This run uses the ASAP7 PDK with modified .lib files. The gates' delay, capacitance and power values were changed, so the results differ from those of the original ASAP7. The other PDK files (.lef, .gds, wire RC) are unchanged.

## src/rtl/spgd_pkg.sv

```systemverilog
// Shared definitions for the SPGD datapath: sequencer states, channel tags
// and the drop-counter width.
package spgd_pkg;

    typedef enum logic [1:0] {
        IDLE   = 2'd0,
        SEND_A = 2'd1,
        SEND_B = 2'd2
    } seq_state_t;

    localparam logic CH_A = 1'b0;
    localparam logic CH_B = 1'b1;

    localparam int unsigned DROP_CNT_WIDTH = 16;

endpackage

```

## src/rtl/twos_to_ADC_offset.sv

```systemverilog
// Two's-complement ADC sample to offset binary (all zeros = most negative
// input, -10.0 V).
module twos_to_ADC_offset #(
    parameter int unsigned ADC_WIDTH = 12
) (
    input  logic [ADC_WIDTH-1:0] twos,
    output logic [ADC_WIDTH-1:0] offset
);

    assign offset = {~twos[ADC_WIDTH-1], twos[ADC_WIDTH-2:0]};

endmodule

```

## src/rtl/adc_pair_axis_sequencer.sv

```systemverilog
// Decimated ADC pair sampler: captures both channels on a tick and streams
// them as A then B beats on one AXI-Stream master, counting dropped ticks.
module adc_pair_axis_sequencer
    import spgd_pkg::*;
#(
    parameter int unsigned ADC_WIDTH        = 12,
    parameter int unsigned AXIS_TDATA_WIDTH = 32,
    parameter int unsigned DECIM_WIDTH      = 16
) (
    input  logic                        aclk,
    input  logic                        areset,
    input  logic [ADC_WIDTH-1:0]        adc_a,
    input  logic [ADC_WIDTH-1:0]        adc_b,
    input  logic                        cfg_enable,
    input  logic [DECIM_WIDTH-1:0]      cfg_decim,
    input  logic                        overrun_clr,
    output logic [AXIS_TDATA_WIDTH-1:0] m_axis_tdata,
    output logic                        m_axis_tuser,
    output logic                        m_axis_tlast,
    output logic                        m_axis_tvalid,
    input  logic                        m_axis_tready,
    output logic                        overrun,
    output logic [DROP_CNT_WIDTH-1:0]   drop_count
);

    seq_state_t             state;
    logic [DECIM_WIDTH-1:0] dec_cnt;
    logic [ADC_WIDTH-1:0]   conv_a;
    logic [ADC_WIDTH-1:0]   conv_b;
    logic [ADC_WIDTH-1:0]   cap_b;
    logic                   tick;
    logic                   accept;
    logic                   drop;

    twos_to_ADC_offset #(.ADC_WIDTH(ADC_WIDTH)) u_conv_a (.twos(adc_a), .offset(conv_a));
    twos_to_ADC_offset #(.ADC_WIDTH(ADC_WIDTH)) u_conv_b (.twos(adc_b), .offset(conv_b));

    // >= rather than == so lowering cfg_decim below the live count ticks at once.
    assign tick   = cfg_enable && (dec_cnt >= cfg_decim);
    assign accept = tick && ((state == IDLE) || ((state == SEND_B) && m_axis_tready));
    assign drop   = tick && !accept;

    always_ff @(posedge aclk or posedge areset) begin
        if (areset) begin
            dec_cnt <= '0;
        end else if (!cfg_enable || tick) begin
            dec_cnt <= '0;
        end else begin
            dec_cnt <= dec_cnt + 1'b1;
        end
    end

    // The A beat register doubles as channel A's capture register; only B
    // needs a separate holding register while A is in flight.
    always_ff @(posedge aclk or posedge areset) begin
        if (areset) begin
            state         <= IDLE;
            cap_b         <= '0;
            m_axis_tdata  <= '0;
            m_axis_tuser  <= CH_A;
            m_axis_tlast  <= 1'b0;
            m_axis_tvalid <= 1'b0;
        end else if (accept) begin
            state         <= SEND_A;
            cap_b         <= conv_b;
            m_axis_tdata  <= AXIS_TDATA_WIDTH'(conv_a);
            m_axis_tuser  <= CH_A;
            m_axis_tlast  <= 1'b0;
            m_axis_tvalid <= 1'b1;
        end else begin
            case (state)
                SEND_A: begin
                    if (m_axis_tready) begin
                        state        <= SEND_B;
                        m_axis_tdata <= AXIS_TDATA_WIDTH'(cap_b);
                        m_axis_tuser <= CH_B;
                        m_axis_tlast <= 1'b1;
                    end
                end
                SEND_B: begin
                    if (m_axis_tready) begin
                        state         <= IDLE;
                        m_axis_tuser  <= CH_A;
                        m_axis_tlast  <= 1'b0;
                        m_axis_tvalid <= 1'b0;
                    end
                end
                default: state <= IDLE;
            endcase
        end
    end

    // A drop coinciding with overrun_clr restarts the count at one.
    always_ff @(posedge aclk or posedge areset) begin
        if (areset) begin
            overrun    <= 1'b0;
            drop_count <= '0;
        end else if (drop) begin
            overrun <= 1'b1;
            if (overrun_clr) begin
                drop_count <= DROP_CNT_WIDTH'(1);
            end else if (drop_count != '1) begin
                drop_count <= drop_count + 1'b1;
            end
        end else if (overrun_clr) begin
            overrun    <= 1'b0;
            drop_count <= '0;
        end
    end

endmodule
```

## config.mk

```make
export PLATFORM = asap7
export DESIGN_NAME = adc_pair_axis_sequencer
export DESIGN_NICKNAME = d
export VERILOG_FILES = /design/src/rtl/spgd_pkg.sv /design/src/rtl/twos_to_ADC_offset.sv /design/src/rtl/adc_pair_axis_sequencer.sv
export SDC_FILE = /design/constraint.sdc
export NUM_CORES = 1
export LEC_CHECK = 0
export ABC_AREA = 1
export BC_NLDM_LIB_FILES = /design/modified/asap7sc7p5t_AO_RVT_FF_nldm_211120.lib /design/modified/asap7sc7p5t_INVBUF_RVT_FF_nldm_220122.lib /design/modified/asap7sc7p5t_OA_RVT_FF_nldm_211120.lib /design/modified/asap7sc7p5t_SIMPLE_RVT_FF_nldm_211120.lib /design/modified/asap7sc7p5t_SEQ_RVT_FF_nldm_220123.lib
export BUFFER_PORTS_ARGS = -buffer_cell BUFx2_ASAP7_75t_R
export CAP_MARGIN = 15
export CORE_AREA = 0.5 0.5 13.3 13.5
export CORNER = BC
export DETAILED_ROUTE_END_ITERATION = 8
export DIE_AREA = 0 0 13.8 14
export PLACE_DENSITY_LB_ADDON = 0.25
export SLEW_MARGIN = 20
export SYNTH_ARGS = -nofsm -noshare
export SYNTH_HDL_FRONTEND = slang
export SYNTH_SLANG_ARGS = --single-unit
export TNS_END_PERCENT = 30
```

## constraint.sdc

```tcl
# times in ps, capacitances in fF
create_clock -name aclk -period 192 [get_ports aclk]
set_clock_uncertainty 20 [all_clocks]
set_input_delay 19.2 -clock aclk [delete_from_list [all_inputs] [get_ports aclk]]
set_output_delay 19.2 -clock aclk [all_outputs]
set_load 0.5 [all_outputs]
```

## asap7_excerpts/config.mk

```make
# Excerpt of asap7/config.mk
# The design's config.mk overrides what is set with ?=.
export DONT_USE_CELLS          = *x1p*_ASAP7* *xp*_ASAP7*
export DONT_USE_CELLS          += SDF* ICG*
export PLACE_DENSITY ?= 0.60
export MIN_ROUTING_LAYER       ?= M2
export MIN_CLK_ROUTING_LAYER   ?= M4
export MAX_ROUTING_LAYER       ?= M7
```

## asap7_excerpts/tech.lef

```lef
# Excerpt of asap7/lef/asap7_tech_1x_201209.lef
LAYER M2
  TYPE ROUTING ;
  DIRECTION HORIZONTAL ;
  WIDTH 0.018 ;
  PITCH 0.045 0.036 ;
END M2
LAYER M3
  TYPE ROUTING ;
  DIRECTION VERTICAL ;
  PITCH 0.036 ;
  WIDTH 0.018 ;
END M3
LAYER M4
  TYPE ROUTING ;
  DIRECTION HORIZONTAL ;
  PITCH 0.048 ;
  WIDTH 0.024 ;
END M4
LAYER M5
  TYPE ROUTING ;
  DIRECTION VERTICAL ;
  PITCH 0.048 ;
  WIDTH 0.024 ;
END M5
LAYER M6
  TYPE ROUTING ;
  DIRECTION HORIZONTAL ;
  PITCH 0.064 ;
  WIDTH 0.032 ;
END M6
LAYER M7
  TYPE ROUTING ;
  DIRECTION VERTICAL ;
  PITCH 0.064 ;
  WIDTH 0.032 ;
  TYPE ROUTING ;
  DIRECTION VERTICAL ;
END M7
# Excerpt of asap7/lef/asap7sc7p5t_28_R_1x_220121a.lef
SITE asap7sc7p5t
  CLASS CORE ;
  SIZE 0.054 BY 0.270 ;
END asap7sc7p5t
```

## asap7_excerpts/setRC.tcl

```tcl
# Excerpt of asap7/setRC.tcl
# Resistance in kohm and capacitance in fF, per um of wire. Final timing uses extracted values instead.
set_layer_rc -layer M2 -resistance 4.62311E-02 -capacitance 1.84542E-01
set_layer_rc -layer M3 -resistance 3.63251E-02 -capacitance 1.53955E-01
set_layer_rc -layer M4 -resistance 2.03083E-02 -capacitance 1.89434E-01
set_layer_rc -layer M5 -resistance 1.93005E-02 -capacitance 1.71593E-01
set_layer_rc -layer M6 -resistance 1.18619E-02 -capacitance 1.76146E-01
set_layer_rc -layer M7 -resistance 1.25311E-02 -capacitance 1.47030E-01
set_wire_rc -signal -resistance 3.23151E-02 -capacitance 1.73323E-01
set_wire_rc -clock -resistance 5.13971E-02 -capacitance 1.44549E-01
```

## asap7_excerpts/modified/cells.lib

```liberty
/* Modified .lib (not the original ASAP7 values) */
/* An excerpt, not the whole library; the values are the modified ones that the flow read. It holds,
   for a selection of cell families, the type with the most total area after synthesis of the first
   run. Some cells of the worst setup path after layout of the first run are included. Some of that
   path's arcs have their delay table, with only the index points near the path's slews and loads.
   Further tables are examples, with their first few index points only. Units and nominal
   conditions, the same in each file, are given once. Everything else is left out. */
/* /design/modified/asap7sc7p5t_AO_RVT_FF_nldm_211120.lib (modified) */
library (asap7sc7p5t_AO_RVT_FF_nldm_211120) {
  delay_model : table_lookup;
  capacitive_load_unit (1,ff);
  leakage_power_unit : "1pW";
  time_unit : "1ps";
  voltage_unit : "1V";
  input_threshold_pct_fall : 50;
  input_threshold_pct_rise : 50;
  nom_voltage : 0.77;
  output_threshold_pct_fall : 50;
  output_threshold_pct_rise : 50;
  slew_lower_threshold_pct_fall : 10;
  slew_lower_threshold_pct_rise : 10;
  slew_upper_threshold_pct_fall : 90;
  slew_upper_threshold_pct_rise : 90;
  lu_table_template (delay_template_7x7_x1) {
    variable_1 : input_net_transition;
    variable_2 : total_output_net_capacitance;
  }
  cell (AO21x1_ASAP7_75t_R) {
    area : 0.08748;
    leakage_power () {
      value : 49.2091;
    }
    pin (Y) {
      direction : output;
      function : "(A1 * A2) + (B)";
      timing () {
        related_pin : "A1";
        timing_sense : positive_unate;
        timing_type : combinational;
        cell_rise (delay_template_7x7_x1) {
          index_1 ("5, 10, 20");
          index_2 ("0.72, 1.44");
          values ( \
            "8.36774, 9.91141", \
            "8.96356, 10.5097", \
            "9.95003, 11.5245" \
          );
        }
      }
    }
    pin (A1) {
      direction : input;
      capacitance : 0.731609;
      rise_capacitance : 0.731609;
      fall_capacitance : 0.721684;
    }
    pin (A2) {
      direction : input;
      capacitance : 0.748324;
      rise_capacitance : 0.748324;
      fall_capacitance : 0.748121;
    }
    pin (B) {
      direction : input;
      capacitance : 0.748666;
      rise_capacitance : 0.739645;
      fall_capacitance : 0.748666;
    }
  }
}
/* /design/modified/asap7sc7p5t_INVBUF_RVT_FF_nldm_220122.lib (modified) */
library (asap7sc7p5t_INVBUF_RVT_FF_nldm_211120) {
  lu_table_template (delay_template_7x7_x1) {
    variable_1 : input_net_transition;
    variable_2 : total_output_net_capacitance;
  }
  power_lut_template (power_template_7x7_x1) {
    variable_1 : input_transition_time;
    variable_2 : total_output_net_capacitance;
  }
  cell (BUFx2_ASAP7_75t_R) {
    area : 0.0729;
    leakage_power () {
      value : 45.2289;
    }
    pin (Y) {
      direction : output;
      function : "A";
    }
    pin (A) {
      direction : input;
      capacitance : 0.715532;
      rise_capacitance : 0.715532;
      fall_capacitance : 0.715115;
    }
  }
  cell (BUFx6f_ASAP7_75t_R) {
    area : 0.1458;
    pin (Y) {
      direction : output;
      function : "A";
      timing () {
        related_pin : "A";
        timing_sense : positive_unate;
        timing_type : combinational;
        cell_rise (delay_template_7x7_x1) {
          index_1 ("10, 20");
          index_2 ("2.88, 5.76, 11.52, 23.04");
          values ( \
            "8.54598, 9.67835, 11.6294, 15.2427", \
            "10.2446, 11.3901, 13.3495, 16.9848" \
          );
        }
      }
    }
    pin (A) {
      direction : input;
      capacitance : 1.65312;
      rise_capacitance : 1.65312;
      fall_capacitance : 1.64873;
    }
  }
  cell (INVx1_ASAP7_75t_R) {
    area : 0.04374;
    leakage_power () {
      value : 14.6773;
    }
    pin (Y) {
      direction : output;
      function : "!A";
      timing () {
        related_pin : "A";
        timing_sense : negative_unate;
        timing_type : combinational;
        cell_rise (delay_template_7x7_x1) {
          index_1 ("5, 10");
          index_2 ("0.72, 1.44");
          values ( \
            "3.75808, 5.18704", \
            "4.82754, 6.40386" \
          );
        }
      }
      internal_power () {
        related_pin : "A";
        rise_power (power_template_7x7_x1) {
          index_1 ("5, 10, 20");
          index_2 ("0.72, 1.44");
          values ( \
            "0.134258, 0.138273", \
            "0.129267, 0.131684", \
            "0.131011, 0.131955" \
          );
        }
      }
    }
    pin (A) {
      direction : input;
      capacitance : 0.758925;
      rise_capacitance : 0.758883;
      fall_capacitance : 0.758925;
    }
  }
}
/* /design/modified/asap7sc7p5t_OA_RVT_FF_nldm_211120.lib (modified) */
library (asap7sc7p5t_OA_RVT_FF_nldm_211120) {
  lu_table_template (delay_template_7x7_x1) {
    variable_1 : input_net_transition;
    variable_2 : total_output_net_capacitance;
  }
  cell (OAI21x1_ASAP7_75t_R) {
    area : 0.11664;
    leakage_power () {
      value : 55.8605;
    }
    pin (Y) {
      direction : output;
      function : "(!A1 * !A2) + (!B)";
      timing () {
        related_pin : "A1";
        timing_sense : negative_unate;
        timing_type : combinational;
        cell_rise (delay_template_7x7_x1) {
          index_1 ("5, 10, 20");
          index_2 ("0.72, 1.44, 2.88");
          values ( \
            "5.64183, 7.05963, 9.80278", \
            "6.75584, 8.1514, 10.9029", \
            "8.61501, 10.3411, 13.2885" \
          );
        }
      }
    }
    pin (A1) {
      direction : input;
      capacitance : 1.28878;
      rise_capacitance : 1.28878;
      fall_capacitance : 1.27392;
    }
    pin (A2) {
      direction : input;
      capacitance : 1.12208;
      rise_capacitance : 1.12071;
      fall_capacitance : 1.12208;
    }
    pin (B) {
      direction : input;
      capacitance : 1.43405;
      rise_capacitance : 1.4334;
      fall_capacitance : 1.43405;
    }
  }
}
/* /design/modified/asap7sc7p5t_SIMPLE_RVT_FF_nldm_211120.lib (modified) */
library (asap7sc7p5t_SIMPLE_RVT_FF_nldm_250407) {
  lu_table_template (delay_template_7x7) {
    variable_1 : input_net_transition;
    variable_2 : total_output_net_capacitance;
  }
  power_lut_template (power_template_7x7) {
    variable_1 : input_transition_time;
    variable_2 : total_output_net_capacitance;
  }
  cell (AND4x1_ASAP7_75t_R) {
    area : 0.10206;
    cell_leakage_power : 26.7736;
    leakage_power () {
      value : 26.7736;
    }
    pin (Y) {
      direction : output;
      function : "(A * B * C * D)";
      timing () {
        related_pin : "A";
        timing_sense : positive_unate;
        timing_type : combinational;
        cell_rise (delay_template_7x7) {
          index_1 ("5, 10, 20");
          index_2 ("0.72, 1.44, 2.88");
          values ( \
            "11.9916, 13.8093, 16.8607", \
            "12.7209, 14.5378, 17.5815", \
            "14.3534, 16.162, 19.1965" \
          );
        }
      }
    }
    pin (A) {
      direction : input;
      capacitance : 0.716773;
      rise_capacitance : 0.715463;
      fall_capacitance : 0.716773;
    }
    pin (B) {
      direction : input;
      capacitance : 0.669106;
      rise_capacitance : 0.669106;
      fall_capacitance : 0.657614;
    }
    pin (C) {
      direction : input;
      capacitance : 0.667201;
      rise_capacitance : 0.667201;
      fall_capacitance : 0.654689;
    }
    pin (D) {
      direction : input;
      capacitance : 0.686761;
      rise_capacitance : 0.686761;
      fall_capacitance : 0.673454;
    }
  }
  cell (NAND2x1_ASAP7_75t_R) {
    area : 0.08748;
    cell_leakage_power : 33.5905;
    leakage_power () {
      value : 33.5905;
    }
    pin (Y) {
      direction : output;
      function : "(!A) + (!B)";
      timing () {
        related_pin : "B";
        timing_sense : negative_unate;
        timing_type : combinational;
        cell_fall (delay_template_7x7) {
          index_1 ("5, 10, 20");
          index_2 ("0.72, 1.44");
          values ( \
            "2.6414, 3.43701", \
            "3.23159, 4.18436", \
            "3.91376, 5.17851" \
          );
        }
      }
      internal_power () {
        related_pin : "B";
        rise_power (power_template_7x7) {
          index_1 ("5, 10");
          index_2 ("0.72, 1.44, 2.88");
          values ( \
            "0.225323, 0.246351, 0.265591", \
            "0.205508, 0.223752, 0.244972" \
          );
        }
      }
    }
    pin (A) {
      direction : input;
      capacitance : 1.11135;
      rise_capacitance : 1.11135;
      fall_capacitance : 1.07667;
    }
    pin (B) {
      direction : input;
      capacitance : 1.11297;
      rise_capacitance : 1.11131;
      fall_capacitance : 1.11297;
    }
  }
  cell (NAND3x1_ASAP7_75t_R) {
    area : 0.16038;
    pin (Y) {
      direction : output;
      function : "(!A) + (!B) + (!C)";
      timing () {
        related_pin : "A";
        timing_sense : negative_unate;
        timing_type : combinational;
        cell_fall (delay_template_7x7) {
          index_1 ("5, 10");
          index_2 ("0.72, 1.44");
          values ( \
            "2.79354, 3.57179", \
            "3.38047, 4.29584" \
          );
        }
      }
    }
    pin (A) {
      direction : input;
      capacitance : 1.4633;
      rise_capacitance : 1.45876;
      fall_capacitance : 1.4633;
    }
    pin (B) {
      direction : input;
      capacitance : 1.42342;
      rise_capacitance : 1.42342;
      fall_capacitance : 1.37719;
    }
    pin (C) {
      direction : input;
      capacitance : 1.37341;
      rise_capacitance : 1.37341;
      fall_capacitance : 1.32222;
    }
  }
  cell (NOR2x1_ASAP7_75t_R) {
    area : 0.08748;
    cell_leakage_power : 19.2666;
    leakage_power () {
      value : 19.2666;
    }
    pin (Y) {
      direction : output;
      function : "(!A * !B)";
      timing () {
        related_pin : "A";
        timing_sense : negative_unate;
        timing_type : combinational;
        cell_rise (delay_template_7x7) {
          index_1 ("5, 10, 20");
          index_2 ("0.72, 1.44");
          values ( \
            "4.39324, 5.61638", \
            "5.18236, 6.44454", \
            "6.199, 7.70387" \
          );
        }
      }
    }
    pin (A) {
      direction : input;
      capacitance : 1.30733;
      rise_capacitance : 1.2633;
      fall_capacitance : 1.30733;
    }
    pin (B) {
      direction : input;
      capacitance : 1.32503;
      rise_capacitance : 1.32503;
      fall_capacitance : 1.32268;
    }
  }
  cell (OR2x2_ASAP7_75t_R) {
    area : 0.08748;
    cell_leakage_power : 52.3315;
    leakage_power () {
      value : 52.3315;
    }
    pin (Y) {
      direction : output;
      function : "(A) + (B)";
      timing () {
        related_pin : "A";
        timing_sense : positive_unate;
        timing_type : combinational;
        cell_rise (delay_template_7x7) {
          index_1 ("5, 10, 20");
          index_2 ("1.44, 2.88");
          values ( \
            "11.9983, 13.9768", \
            "13.3093, 15.2826", \
            "15.7802, 17.7534" \
          );
        }
      }
    }
    pin (A) {
      direction : input;
      capacitance : 0.643013;
      rise_capacitance : 0.628892;
      fall_capacitance : 0.643013;
    }
    pin (B) {
      direction : input;
      capacitance : 0.640687;
      rise_capacitance : 0.640687;
      fall_capacitance : 0.640048;
    }
  }
  cell (TIEHIx1_ASAP7_75t_R) {
    area : 0.04374;
    cell_leakage_power : 0.44972;
    leakage_power () {
      value : 0.44972;
    }
    pin (H) {
      direction : output;
      function : "1";
    }
  }
  cell (XOR2x2_ASAP7_75t_R) {
    area : 0.16038;
    cell_leakage_power : 97.7864;
    leakage_power () {
      value : 97.7864;
    }
    pin (Y) {
      direction : output;
      function : "(A * !B) + (!A * B)";
      timing () {
        related_pin : "A";
        timing_sense : non_unate;
        timing_type : combinational;
        cell_rise (delay_template_7x7) {
          index_1 ("5, 10");
          index_2 ("1.44, 2.88");
          values ( \
            "22.2974, 24.7928", \
            "23.7137, 26.2132" \
          );
        }
      }
    }
    pin (A) {
      direction : input;
      capacitance : 0.985868;
      rise_capacitance : 0.909532;
      fall_capacitance : 0.985868;
    }
    pin (B) {
      direction : input;
      capacitance : 1.07092;
      rise_capacitance : 1.07092;
      fall_capacitance : 1.06445;
    }
  }
}
/* /design/modified/asap7sc7p5t_SEQ_RVT_FF_nldm_220123.lib (modified) */
library (asap7sc7p5t_SEQ_RVT_FF_nldm_220123) {
  lu_table_template (delay_template_7x7) {
    variable_1 : input_net_transition;
    variable_2 : total_output_net_capacitance;
  }
  power_lut_template (passive_power_template_7x1) {
    variable_1 : input_transition_time;
  }
  cell (DFFASRHQNx1_ASAP7_75t_R) {
    area : 0.37908;
    leakage_power () {
      value : 112.496;
    }
    pin (QN) {
      direction : output;
      function : "IQN";
      timing () {
        related_pin : "CLK";
        timing_sense : non_unate;
        timing_type : rising_edge;
        cell_fall (delay_template_7x7) {
          index_1 ("5, 10, 20");
          index_2 ("2.88, 5.76");
          values ( \
            "47.2242, 56.9538", \
            "48.7774, 58.5041", \
            "51.6101, 61.3373" \
          );
        }
      }
    }
    pin (CLK) {
      direction : input;
      capacitance : 0.598751;
      rise_capacitance : 0.598751;
      fall_capacitance : 0.59852;
      internal_power () {
        when : "(!D * !RESETN * !SETN * !QN)";
        rise_power (passive_power_template_7x1) {
          index_1 ("5, 10");
          values ( \
            "0.36126, 0.356033" \
          );
        }
      }
    }
    pin (D) {
      direction : input;
      capacitance : 0.741881;
      rise_capacitance : 0.741881;
      fall_capacitance : 0.738408;
    }
    pin (RESETN) {
      direction : input;
      capacitance : 0.955462;
      rise_capacitance : 0.955462;
      fall_capacitance : 0.952361;
    }
    pin (SETN) {
      direction : input;
      capacitance : 1.38571;
      rise_capacitance : 1.38291;
      fall_capacitance : 1.38571;
    }
    ff (IQN,IQNN) {
      clear : "!SETN";
      clocked_on : "CLK";
      next_state : "!D";
      preset : "!RESETN";
    }
  }
}
```

The following results are with the modified .lib, not the original.
# Yosys cells after proc, flatten, opt, wreduce, memory -nomap -nowiden
# Cells that the tools add are included.
# word_totals
reg_bits	81
input_bits	45
# classes
addsub	2
order_cmp	1
eq_ne	5
mux	20
n_bitwise	2
reduce_logical	20
# op_table
cell	n
32-bit 2-to-1 mux	3
16-bit 2-to-1 mux	5
16-bit by 1-bit adder with 16-bit output (second input constant)	2
16-bit greater-or-equal comparator	1
16-bit inequality test (second input constant)	1
2-bit nonzero test	5
2-bit AND reduction	4
1-bit 2-to-1 mux	7
2-bit 2-to-1 mux	3
3-bit inequality test (second input constant)	2
1-bit logical AND	4
2-bit case mux with 2 select lines	1
3-bit AND reduction	1
3-bit nonzero test	1
2-bit by 1-bit == test with 1-bit output (second input constant)	1
2-bit == test (second input constant)	1
1-bit zero test	2
2-bit zero test	1
1-bit logical OR	2
1-bit inverter	2
1-bit case mux with 2 select lines	1

# Logic depth before layout (Yosys ltp)
# Gate-level depths: netlist of the first run.
# logic_depth
word_depth	8
ltp_mapped	15
depth_no_buf	14

# Modules after synthesis
# Synthesis of the first run repeated with hierarchy kept, for this count alone.
# unflattened
hier_cells	544
hier_area_um2	66.179
# by_module_without_submodules
module	instances	cells_each	area_per_inst_um2	seq_area_each_um2
adc_pair_axis_sequencer	1	520	64.429	23.124
twos_to_ADC_offset	2	12	0.875	0.000

# Worst setup path before layout of the first run
# OpenSTA, ideal clock, no wires.
# synth_path
path_kind	flip-flop to flip-flop
start	register dec_cnt[11]
end	register dec_cnt[3]
setup_ps	14.6
arrival_ps	152.1
setup_slack_ps	5.3
stages_incl_launch_ff	14
path_buffers	1
synth_period_minus_slack_ps	186.7
path_cell_list	DFFASRHQNx1 -> INVx2 -> NAND2x1 -> NAND2x1 -> NAND2x2 -> INVx1 -> NAND2x1 -> NOR2x1 -> NAND2x2 -> NAND2x2 -> OR2x2 -> BUFx6f -> INVx3 -> AND2x2
# synth_between
elab_chain_len	4
# synth_rtl
element	line	source
start, declared	adc_pair_axis_sequencer.sv:27	logic [DECIM_WIDTH-1:0] dec_cnt;
start signal, assigned	adc_pair_axis_sequencer.sv:49	dec_cnt <= dec_cnt + 1'b1;
16-bit greater-or-equal comparator	adc_pair_axis_sequencer.sv:39	assign tick = cfg_enable && (dec_cnt >= cfg_decim);
1-bit logical AND	adc_pair_axis_sequencer.sv:39	
1-bit logical OR	adc_pair_axis_sequencer.sv:46	end else if (!cfg_enable || tick) begin
16-bit 2-to-1 mux	adc_pair_axis_sequencer.sv:46	
# No other way between the ends.
# A chain may end at the register's enable or synchronous reset.

# Final worst setup path of the first run
# layout_path
start	register dec_cnt[1]
end	register m_axis_tdata[9]
# layout_between
elab_chain_len	5
word_cells_on_any_way	7
cone_classes	order compare (1); mux (1); reduce/logical (5)
# layout_rtl
element	line	source
16-bit greater-or-equal comparator *	adc_pair_axis_sequencer.sv:39	
1-bit logical AND *	adc_pair_axis_sequencer.sv:39	
1-bit logical AND *	adc_pair_axis_sequencer.sv:40	assign accept = tick && ((state == IDLE) || ((state == SEND_B) && m_axis_tready));
2-bit nonzero test (no source line)	-	
2-bit AND reduction (no source line)	-	
end signal, assigned	adc_pair_axis_sequencer.sv:66	m_axis_tdata <= AXIS_TDATA_WIDTH'(conv_a);
end signal, assigned	adc_pair_axis_sequencer.sv:75	m_axis_tdata <= AXIS_TDATA_WIDTH'(cap_b);
end, declared	adc_pair_axis_sequencer.sv:17	output logic [AXIS_TDATA_WIDTH-1:0] m_axis_tdata,
# Mark *: on every way between the ends. The rest lies on a longest branch, timed or not.

# Cells and area after synthesis of the first run, for the excerpt's cell types
# synth_cells_by_type
lib_cell	n	area_um2
DFFASRHQNx1	61	23.124
NAND2x1	147	12.860
NAND3x1	34	5.453
INVx1	94	4.112
NOR2x1	36	3.149
OAI21x1	19	2.216
BUFx2	26	1.895
XOR2x2	11	1.764
AND4x1	12	1.225
AO21x1	10	0.875
BUFx6f	4	0.583
OR2x2	3	0.262
TIEHIx1	1	0.044
other types (16)	54	6.022
total	512	63.583

# Slew, load and delay along the final worst setup path of the first run
# With extracted wires. A load is pins plus wire; the timer also models wire resistance, so a delay can differ from the table's value at that load.
# layout_path_start
path_kind	flip-flop to flip-flop
launch_clock_arrival_ps	31.2
# layout_path_arcs
lib_cell	arc	edges	input_wire_delay_ps	in_slew_ps	load_cap_fF	cell_delay_ps
DFFASRHQNx1	CLK to QN	rise to fall	0.0	10.9	3.21	50.0
BUFx3	A to Y	fall to fall	0.2	29.3	2.17	13.3
NAND2x1	B to Y	fall to rise	0.1	5.3	1.18	3.9
NAND2x1	B to Y	rise to fall	0.1	6.3	0.80	2.9
INVx1	A to Y	fall to rise	0.1	3.5	1.16	4.3
NAND2x1	B to Y	rise to fall	0.1	6.3	1.31	3.4
NAND2x1	B to Y	fall to rise	0.1	4.7	1.75	4.6
NAND3x1	A to Y	rise to fall	0.2	8.3	1.12	3.6
NAND2x1	A to Y	fall to rise	0.1	5.3	2.66	6.7
NAND2x2	A to Y	rise to fall	0.4	11.1	3.74	4.7
NAND2x2	A to Y	fall to rise	0.2	6.7	7.44	8.3
NAND3x2	A to Y	rise to fall	0.5	14.7	6.31	6.7
INVx5	A to Y	fall to rise	0.5	11.4	10.55	6.8
BUFx6f	A to Y	rise to rise	2.6	14.9	10.92	11.8
NAND2x1	B to Y	rise to fall	0.5	10.4	0.76	3.3
BUFx2	A to Y	fall to fall	0.0	3.9	1.43	8.7
NAND3x1	B to Y	fall to rise	0.1	4.7	0.91	5.0
# layout_capture
arrival_ps	185.3
required_time_ps	189.4
setup_slack_ps	4.0

The following results are with the modified .lib, not the original.
==> flow_summary.yaml, run 1 <==
finish:
  synthToLayoutAreaGrowth_pct: 37.06
  diodes: 0
  fillerInstances: 906
  drive_gt1_share_pct: 37.96
  stdcell_count: 910
  nets: 854
synth:
  yosysMostFrequentCell: "NAND2x1"
  ys_ff_latch: 61
  synth_ff_type: "DFFASRHQNx1"
  syn-cell-area_um2: 63.58
  ys_warn_count: 1
  synthArstFlopShare_pct: 100.0
  synthCells: 512
  postSynthAreaPerCell_um2: 0.1242
  synth_cell_types: 29
  synthTopCellsByArea: "DFFASRHQNx1 36%, NAND2x1 20%, NAND3x1 8.6%"
  synth_common_cells: "147 x NAND2x1, 94 x INVx1, 61 x DFFASRHQNx1, 36 x NOR2x1, 34 x NAND3x1"
  synth_top_area_share_pct: 36.37
  synth_top_cell_by_area: "DFFASRHQNx1"
  synth_seq_area_share_pct: 36.37
die:
  start_util_pct: 38.50
  die_x_um: 13.80
  core_um2: 165.2
  io_pins: 97
  die_area_um2: 193.2
  rows: 48
  die_y_um: 14
run_status:
  status: "finished, final reports clean"
routing:
  m3_length_um: 638
  drt_iter0_drc: 35
  drt_wl_total_um: 1254
  dr.pass1.iters: 3
  drc: 0
  wl_m2_um: 475
  antenna_left: 0
  vias_per_cell: 5.368
  routedWlPerCell_um: 1.378
  num_vias: 4885
  dr_wl_m4_um: 86
min_path:
  hp-class: "input pin to flip-flop"
  hp-start: "adc_b[0]"
  hold_depth: 7
cts:
  path_clk_slew_ps: 11
  clk_latency_ps: 32
  cts-root-buf: "BUFx4"
  cts_buffers: 9
  clock-sinks: 61
  cts_tree: "done"
  ctsHtreeMaxLevel: 3
  cts_buffer_depth: 2
placed_design:
  placed_cells: 755
  pre_cts_ws_ps: 7.782
  gp_congestion: 0.5483
  numPortBuffers: 76
  dp_hpwl_um: 842.8
global_routing:
  grt_pass1_vias: 4807
  grt-ovfl-total: 0
  grt_max_degree: 62
  track_usage_pct: 8.207
  grt_pass1_wl_um: 2069
run:
  drv_cap: 0
sta:
  rsz0062_at_grt: "yes"
  post-route-min-period_ps: 188.0
  setup_ws_ps: 4.037
  slew_violations: 0
  worstMarginPinSlew_ps: 95.03
  finalSetupViolCount: 0
  timing.final.crit_share_pct: 97.90
  hold_slack_ps: 1.364
  slew_headroom_pct: 70.30
  hold_violations: 0
  tns_ps: 0
  max_freq_mhz: 5320
pwr:
  finalPower_w: 0.001057
  irDropWorstVdd_v: 0.003800
  p_leak_nw: 25.19
  p_per_area_nw_per_um2: 12130
critical_path:
  worstSetupStartpoint: "dec_cnt[1]"
  cp-end-kind: "flip-flop"
  crit_type: "flip-flop to flip-flop"
  cp_max_fo: 9
  r2r-start: "dec_cnt[1]"
  startpoint_type: "flip-flop"
  required_ps: 189
  worstPathArrival_ps: 185
  ff2ff_path_depth: 16
power breakdown:
| part | total [W] | switching, W | internal (W) |
|---|---|---|---|
| clock network | 0.000422 | 0.000193 | 0.000229 |
| registers | 0.000393 | 0.0000146 | 0.000378 |
| logic | 0.000242 | 0.000130 | 0.000112 |
per-layer routing:
| layer | GRT usage [%] | up-vias | part of all wire (%) |
|---|---|---|---|
| M7 | 0 | - | 0 |
| M6 | 0 | 0 | 0 |
| M5 | 3.140 | 0 | 4.2 |
| M4 | 2.627 | 76 | 6.9 |
| M3 | 17.06 | 196 | 51 |
| M2 | 17.24 | 2595 | 38 |
| M1 | - | 2018 | - |
registers in the layout, indices dropped and copies added (netlist names):
signal	flops
overrun	1
m_axis_tvalid	1
m_axis_tlast	1
state	2
drop_count	16
m_axis_tdata	12
dec_cnt	16
cap_b	12
per-stage QoR:
step	cell area, um^2	util (%)
finish	87.14	52.76
global route	87.14	52.76
CTS	85.72	51.90
detailed placement	74.88	45.34
global placement	74.88	45.34
floorplan	67.04	-
layout make-up:
class | instances | area [um^2] | share of cell area [%]
Tie cell | 81 | 3.543 | 4.066
Multi-Input combinational cell | 308 | 32.47 | 37.26
Timing Repair Buffer | 239 | 18.37 | 21.08
Timing Repair inverter | 1 | 0.05832 | 0.06692
Clock buffer | 16 | 1.793 | 2.058
Sequential cell | 61 | 23.12 | 26.54
Inverter | 108 | 4.986 | 5.722
Tap cell | 96 | 2.799 | 3.212
timing repair:
action,in CTS,in global routing
endpoints found under the hold margin,110,8
setup buffers,0,12
resized for setup,0,3
hold buffers,124,3
setup endpoints to repair,0,19
logic make-up after synthesis:
logic type / after synthesis / share of synthesized area, %
buffers and inverters: 141 / 12.43
AND/OR/NAND/NOR: 259 / 41.71
flip-flops: 61 / 36.37
AO/OA/AOI/OAI: 36 / 6.077
other: 2 / 0.1376
XOR/XNOR: 13 / 3.279
final timing paths:
kind,end,slack [ps]
setup / recovery,m_axis_tdata[9],4
hold / removal,cap_b[0],1
setup reg to reg,m_axis_tdata[9],4
hold reg to reg,cap_b[7],17
max in group asynchronous,dec_cnt[4],113
min in group asynchronous,dec_cnt[11],6
cells in the final DEF, fill, tap and decap left out, drive strengths merged, types with 4 or more instances in the layout:
cell type and count:
BUF 255, NAND2 153, INV 109, DFFASRHQN 61, TIEHI 61, NOR2 38, NAND3 36, TIELO 20
OAI21 19, AND4 12, AO21 12, XOR2 11, AND2 10, AOI21 4, AND5 4
critical path, stage by stage, from the launching register on:
cell and delay [ps]:
DFFASRHQNx1 50, BUFx3 13, NAND2x1 4, NAND2x1 3
INVx1 4, NAND2x1 3, NAND2x1 5, NAND3x1 4
NAND2x1 7, NAND2x2 5, NAND2x2 8, NAND3x2 7
INVx5 7, BUFx6f 12, NAND2x1 3, BUFx2 9
NAND3x1 5
No activity file was read; power rests on OpenSTA's default activity.
==> inputs of run 2 (changes only) <==
--- a/config.mk
+++ b/config.mk
@@ -9,10 +9,11 @@
 export BC_NLDM_LIB_FILES = /design/modified/asap7sc7p5t_AO_RVT_FF_nldm_211120.lib /design/modified/asap7sc7p5t_INVBUF_RVT_FF_nldm_220122.lib /design/modified/asap7sc7p5t_OA_RVT_FF_nldm_211120.lib /design/modified/asap7sc7p5t_SIMPLE_RVT_FF_nldm_211120.lib /design/modified/asap7sc7p5t_SEQ_RVT_FF_nldm_220123.lib
 export BUFFER_PORTS_ARGS = -buffer_cell BUFx2_ASAP7_75t_R
 export CAP_MARGIN = 15
-export CORE_AREA = 0.5 0.5 13.3 13.5
+export CORE_AREA = 1.5 1.5 14.3 14.5
 export CORNER = BC
 export DETAILED_ROUTE_END_ITERATION = 8
-export DIE_AREA = 0 0 13.8 14
+export DIE_AREA = 0 0 15.8 16
+export GPL_TIMING_DRIVEN = 0
 export PLACE_DENSITY_LB_ADDON = 0.25
 export SLEW_MARGIN = 20
 export SYNTH_ARGS = -nofsm -noshare
The following results are with the modified .lib, not the original.
==> run 2 against run 1 <==
Against the previous run:
- combinational power grew 11%
- wire length grew 9.2%
- register-to-register slack is essentially flat
- critical path depth shrank 2
- sequential power is essentially flat
- critical endpoint is now cap_b[9]
- largest power group unchanged
- worst setup slack gained 0.57 ps
- worst hold slack gained 0.73 ps
- total power grew 7.0%
==> flow_summary.yaml, run 2 (synthesized netlist as in run 1, its figures left out) <==
placed_design:
  placed_area_um2: 75.70
  numPortBuffers: 75
  gp_congestion: 0.5490
  dp_hpwl_um: 960.5
critical_path:
  required_ps: 191
  crit_buf_inv: 5
  cp_slowest_cell: "DFFASRHQNx1"
  cp-end-kind: "flip-flop"
  startpoint_type: "flip-flop"
  worstPathArrival_ps: 186
  cpPeakStageDelay_ps: 44
  crit_type: "flip-flop to flip-flop"
  worstPathCellList: "BUFx3 > INVx3 > NAND2x1 > NAND2x1 > NAND2x2 > INVx1 > NAND2x1 > NOR2x1 > NAND2x2 > NAND2x2 > NAND3x2 > INVx3 > BUFx6f > OAI21x1"
  crit_family: "simple AND/OR/NAND/NOR gates"
  cp_max_fo: 10
die:
  die_area_um2: 252.8
  die_y_um: 16
  start_util_pct: 39.32
  core_um2: 161.7
  die_x_um: 15.80
  rows: 47
  io_pins: 97
sta:
  tns_ps: 0
  finalSetupViolCount: 0
  post-route-min-period_ps: 187.4
  hold_violations: 0
  rsz0062_at_grt: "yes"
  slew_headroom_pct: 74.13
  hold_slack_ps: 2.093
  worstMarginPinSlew_ps: 82.79
  max_freq_mhz: 5336
  slew_violations: 0
  timing.final.crit_share_pct: 97.60
routing:
  drt_iter0_drc: 70
  dr.pass1.iters: 3
  drt_wl_total_um: 1369
  vias_per_cell: 5.307
  drc: 0
  num_vias: 4999
  routedWlPerCell_um: 1.453
  antenna_left: 0
pwr:
  p_int_w: 0.0007552
  seq_power_share_pct: 34.5
  p_per_area_nw_per_um2: 12510
  p_sw_w: 0.0003764
  irDropWorstVdd_v: 0.005083
  p_clk_share_pct: 41.8
  p_leak_nw: 26.57
  finalPower_w: 0.001132
  p_sw_share_pct: 33.26
  combPwrFrac_pct: 23.7
finish:
  drive_gt1_share_pct: 40.68
  nets: 888
  fillerInstances: 840
  stdcell_area_um2: 90.48
  diodes: 0
  layout_commonest_cell: "BUFx2"
  synthToLayoutAreaGrowth_pct: 42.31
  reg_top3: "dec_cnt x16, drop_count x16"
  final_cell_mix: "239 x BUFx2, 147 x NAND2x1, 93 x INVx1"
cts:
  path_clk_slew_ps: 13
  cts_buffers: 9
  clock-sinks: 61
  clk_latency_ps: 33
  cts_buffer_depth: 2
  ctsHtreeMaxLevel: 3
  cts-root-buf: "BUFx4"
  cts_tree: "done"
global_routing:
  grt_pass1_vias: 4949
  grt_pass1_wl_um: 2252
  grt_max_degree: 33
  track_usage_pct: 6.761
  grt-ovfl-total: 0
min_path:
  hp-class: "input pin to flip-flop"
run_status:
  status: "finished, final reports clean"
run:
  drv_cap: 0
==> run 2: changes by cell type in the layout (fill, tap and decap cells not counted), moves of 2 or more <==
cell	change
BUFx2	+35
BUFx3	-9
INVx4	+3
BUFx6f	+2
==> run 2: metrics by stage <==
| stage | cells | worst slack [ps] | utilization, % |
|---|---|---|---|
| 2_1_floorplan | 591 | 5.316 | - |
| 3_3_place_gp | 760 | -4.171 | 46.53 |
| 3_5_place_dp | 761 | -6.162 | 46.81 |
| 4_1_cts | 928 | 1.112 | 54.99 |
| 5_1_grt | 942 | -0.5459 | 55.95 |
| 6_report | 942 | 4.603 | 55.95 |
==> run 2: layout make-up <==
class | instances | area, um^2 | area share (%)
Timing Repair Buffer | 240 | 18.30 | 20.22
Buffer | 33 | 3.120 | 3.448
Tap cell | 94 | 2.741 | 3.029
Tie cell | 81 | 3.543 | 3.916
Clock buffer | 13 | 1.735 | 1.917
Clock inverter | 3 | 0.2916 | 0.3223
Timing Repair inverter | 1 | 0.07290 | 0.08057
Multi-Input combinational cell | 308 | 32.53 | 35.95
Inverter | 108 | 5.030 | 5.559
Sequential cell | 61 | 23.12 | 25.56
==> run 2: worst reg2reg max path, stage by stage, from the launching register on <==
cell         delay, ps
DFFASRHQNx1         44
BUFx3               13
INVx3                6
NAND2x1              4
NAND2x1              5
NAND2x2              5
INVx1                5
NAND2x1              4
NOR2x1               7
NAND2x2              7
NAND2x2              7
NAND3x2             14
INVx3               12
BUFx6f              13
OAI21x1              8
==> run 2: repair_timing <==
item,CTS,global route
hold buffers,138,0
endpoints found under the hold margin,78,0
gates cloned,0,2
pin swaps,0,5
setup buffers,13,12
setup endpoints to repair,43,43
resized for setup,0,11
==> run 2: final timing paths <==
kind	start	end	slack (ps)	cells after the start
setup reg to reg	dec_cnt[11]	cap_b[9]	5	14
min in group asynchronous	areset	dec_cnt[7]	5	7
hold reg to reg	cap_b[10]	cap_b[10]	17	1
max in group asynchronous	areset	drop_count[8]	109	7
setup / recovery	dec_cnt[11]	cap_b[9]	5	14
hold / removal	adc_a[2]	m_axis_tdata[2]	2	7
==> run 2: metal layers <==
metal	up-vias	routed length, um	track usage (%)
M7	-	0	0
M6	0	0	0
M5	0	87	3.298
M4	71	96	2.081
M3	216	655	13.52
M2	2626	529	14.12
M1	2086	-	-
==> run 2: power by group through the flow <==
| stage | Sequential, W | Combinational [W] | Clock, W |
|---|---|---|---|
| floorplan | 0.000400 | 0.000132 | 0 |
| global placement | 0.000402 | 0.000192 | 0 |
| detailed placement | 0.000401 | 0.000198 | 0 |
| CTS | 0.000392 | 0.000262 | 0.000479 |
| global route | 0.000392 | 0.000283 | 0.000493 |
| finish | 0.000391 | 0.000268 | 0.000473 |
==> inputs of run 3 (changes only) <==
--- a/config.mk
+++ b/config.mk
@@ -9,10 +9,11 @@
 export BC_NLDM_LIB_FILES = /design/modified/asap7sc7p5t_AO_RVT_FF_nldm_211120.lib /design/modified/asap7sc7p5t_INVBUF_RVT_FF_nldm_220122.lib /design/modified/asap7sc7p5t_OA_RVT_FF_nldm_211120.lib /design/modified/asap7sc7p5t_SIMPLE_RVT_FF_nldm_211120.lib /design/modified/asap7sc7p5t_SEQ_RVT_FF_nldm_220123.lib
 export BUFFER_PORTS_ARGS = -buffer_cell BUFx2_ASAP7_75t_R
 export CAP_MARGIN = 15
-export CORE_AREA = 1.5 1.5 14.3 14.5
+export CORE_AREA = 1.5 1.5 12.8 13
 export CORNER = BC
+export CTS_BUF_LIST = BUFx8_ASAP7_75t_R BUFx16f_ASAP7_75t_R
 export DETAILED_ROUTE_END_ITERATION = 8
-export DIE_AREA = 0 0 15.8 16
+export DIE_AREA = 0 0 14.3 14.5
 export GPL_TIMING_DRIVEN = 0
 export PLACE_DENSITY_LB_ADDON = 0.25
 export SLEW_MARGIN = 20
The following results are with the modified .lib, not the original.
==> run 3 against run 2 <==
Against the previous run:
- die area shrank 18%
- worst setup slack improved by 0.59 ps
- non-clock buffer count shrank 28
- global-route usage is 1.3 points higher
- critical path depth shrank 2
- clock power is 19% higher
- register-to-register slack about the same
- critical endpoint is now m_axis_tdata[0]
==> flow_summary.yaml, run 3 (synthesized netlist as in run 1, its figures left out) <==
sta:
  rsz0062_at_grt: "yes"
  setup_ws_ps: 5.192
  hold_slack_ps: 0.5589
  hold_violations: 0
  timing.final.crit_share_pct: 97.30
  slew_headroom_pct: 84.37
  max_freq_mhz: 5353
  slew_violations: 0
  worstMarginPinSlew_ps: 50.01
  post-route-min-period_ps: 186.8
  finalSetupViolCount: 0
critical_path:
  worstSetupStartpoint: "dec_cnt[8]"
  crit_type: "flip-flop to flip-flop"
  cp-end-kind: "flip-flop"
  startpoint_type: "flip-flop"
  worstPathArrival_ps: 180
  cp_max_fo: 10
  r2r-start: "dec_cnt[8]"
  required_ps: 185
cts:
  cts-root-buf: "BUFx8"
  path_clk_slew_ps: 8
  cts_tree: "done"
  cts_buffer_depth: 2
  clk_latency_ps: 28
  ctsHtreeMaxLevel: 3
  cts_buffers: 9
  clock-sinks: 61
pwr:
  irDropWorstVdd_v: 0.006182
  p_per_area_nw_per_um2: 13790
  p_leak_nw: 25.72
  finalPower_w: 0.001219
finish:
  final_cell_mix: "213 x BUFx2, 147 x NAND2x1, 93 x INVx1"
  drive_gt1_share_pct: 38.58
  stdcell_count: 903
  synthToLayoutAreaGrowth_pct: 39.07
  layout_commonest_cell: "BUFx2"
  stdcell_area_um2: 88.43
  nets: 859
  fillerInstances: 671
  diodes: 0
  reg_top3: "dec_cnt x16, drop_count x16"
routing:
  vias_per_cell: 5.471
  dr.pass1.iters: 4
  routedWlPerCell_um: 1.468
  drc: 0
  antenna_left: 0
  drt_iter0_drc: 83
  drt_wl_total_um: 1326
  num_vias: 4940
global_routing:
  grt-ovfl-total: 0
  grt_pass1_vias: 4818
  grt_max_degree: 39
  grt_pass1_wl_um: 2225
  track_usage_pct: 8.103
die:
  die_x_um: 14.30
  die_area_um2: 207.4
  core_um2: 128.0
  die_y_um: 14.50
  rows: 42
  io_pins: 97
  start_util_pct: 49.68
placed_design:
  numPortBuffers: 75
  gp_congestion: 0.5097
  pre_cts_ws_ps: -4.376
  dp_hpwl_um: 902.7
  placed_cells: 751
  placed_area_um2: 75.41
min_path:
  hp-start: "cfg_decim[15]"
  hp-class: "input pin to flip-flop"
run_status:
  status: "finished, final reports clean"
run:
  drv_cap: 0
## run 3: power breakdown
group / switching [W] / total [W] / internal, W
Combinational: 0.000137 / 0.000261 / 0.000124
Clock: 0.000218 / 0.000565 / 0.000347
Sequential: 0.0000139 / 0.000394 / 0.000380
Total: 0.000369 / 0.00122 / 0.000850
## run 3: timing repair
action | 4_1_cts | 5_1_grt
gates resized for setup | 0 | 6
setup endpoints to repair | 43 | 44
setup buffers | 16 | 7
pin swaps | 0 | 4
gates cloned | 0 | 1
endpoints found under the hold margin | 72 | 0
hold buffers | 112 | 0
## run 3: area by class of cell
cell class | count | area, um^2 | area share, %
Buffer | 33 | 2.945 | 3.331
Tie cell | 81 | 3.543 | 4.007
Clock inverter | 2 | 0.1604 | 0.1814
Clock buffer | 14 | 2.449 | 2.770
Sequential cell | 61 | 23.12 | 26.15
Multi-Input combinational cell | 308 | 32.53 | 36.78
Timing Repair Buffer | 212 | 16.20 | 18.32
Inverter | 108 | 5.030 | 5.688
Tap cell | 84 | 2.449 | 2.770
## run 3: final timing paths
check | to | slack [ps] | cells past startpoint
worst max-delay path | m_axis_tdata[0] | 5 | 12
worst min-delay path | dec_cnt[7] | 0.6 | 6
worst max register to register | m_axis_tdata[0] | 5 | 12
worst min register to register | cap_b[2] | 17 | 1
max in group asynchronous | cap_b[8] | 108 | 7
min in group asynchronous | drop_count[10] | 5 | 6
## run 3: routing by layer
layer | GRT usage [%] | wire (um) | up-vias
M5 | 3.229 | 68 | 0
M4 | 2.233 | 96 | 74
M6 | 0 | 0 | 0
M1 | - | - | 2028
M7 | 0 | 0 | -
M2 | 16.66 | 484 | 2589
M3 | 17.23 | 677 | 249
## run 3: critical path, cell delays in order, from the launching register on
cell	delay (ps)
DFFASRHQNx1	50
INVx1	13
NAND2x1	4
NAND2x1	6
NAND2x1	4
OAI21x1	7
AOI21x1	11
NAND2x2	10
NAND3x2	9
INVx5	9
BUFx6f	12
NAND2x1	5
NAND3x1	6
## run 3: per-stage QoR
step | TNS, ps | util (%)
floorplan | 0 | -
global placement | -71.11 | 58.57
detailed placement | -138.4 | 58.92
CTS | 0 | 68.43
global route | -0.3191 | 69.09
finish | 0 | 69.09
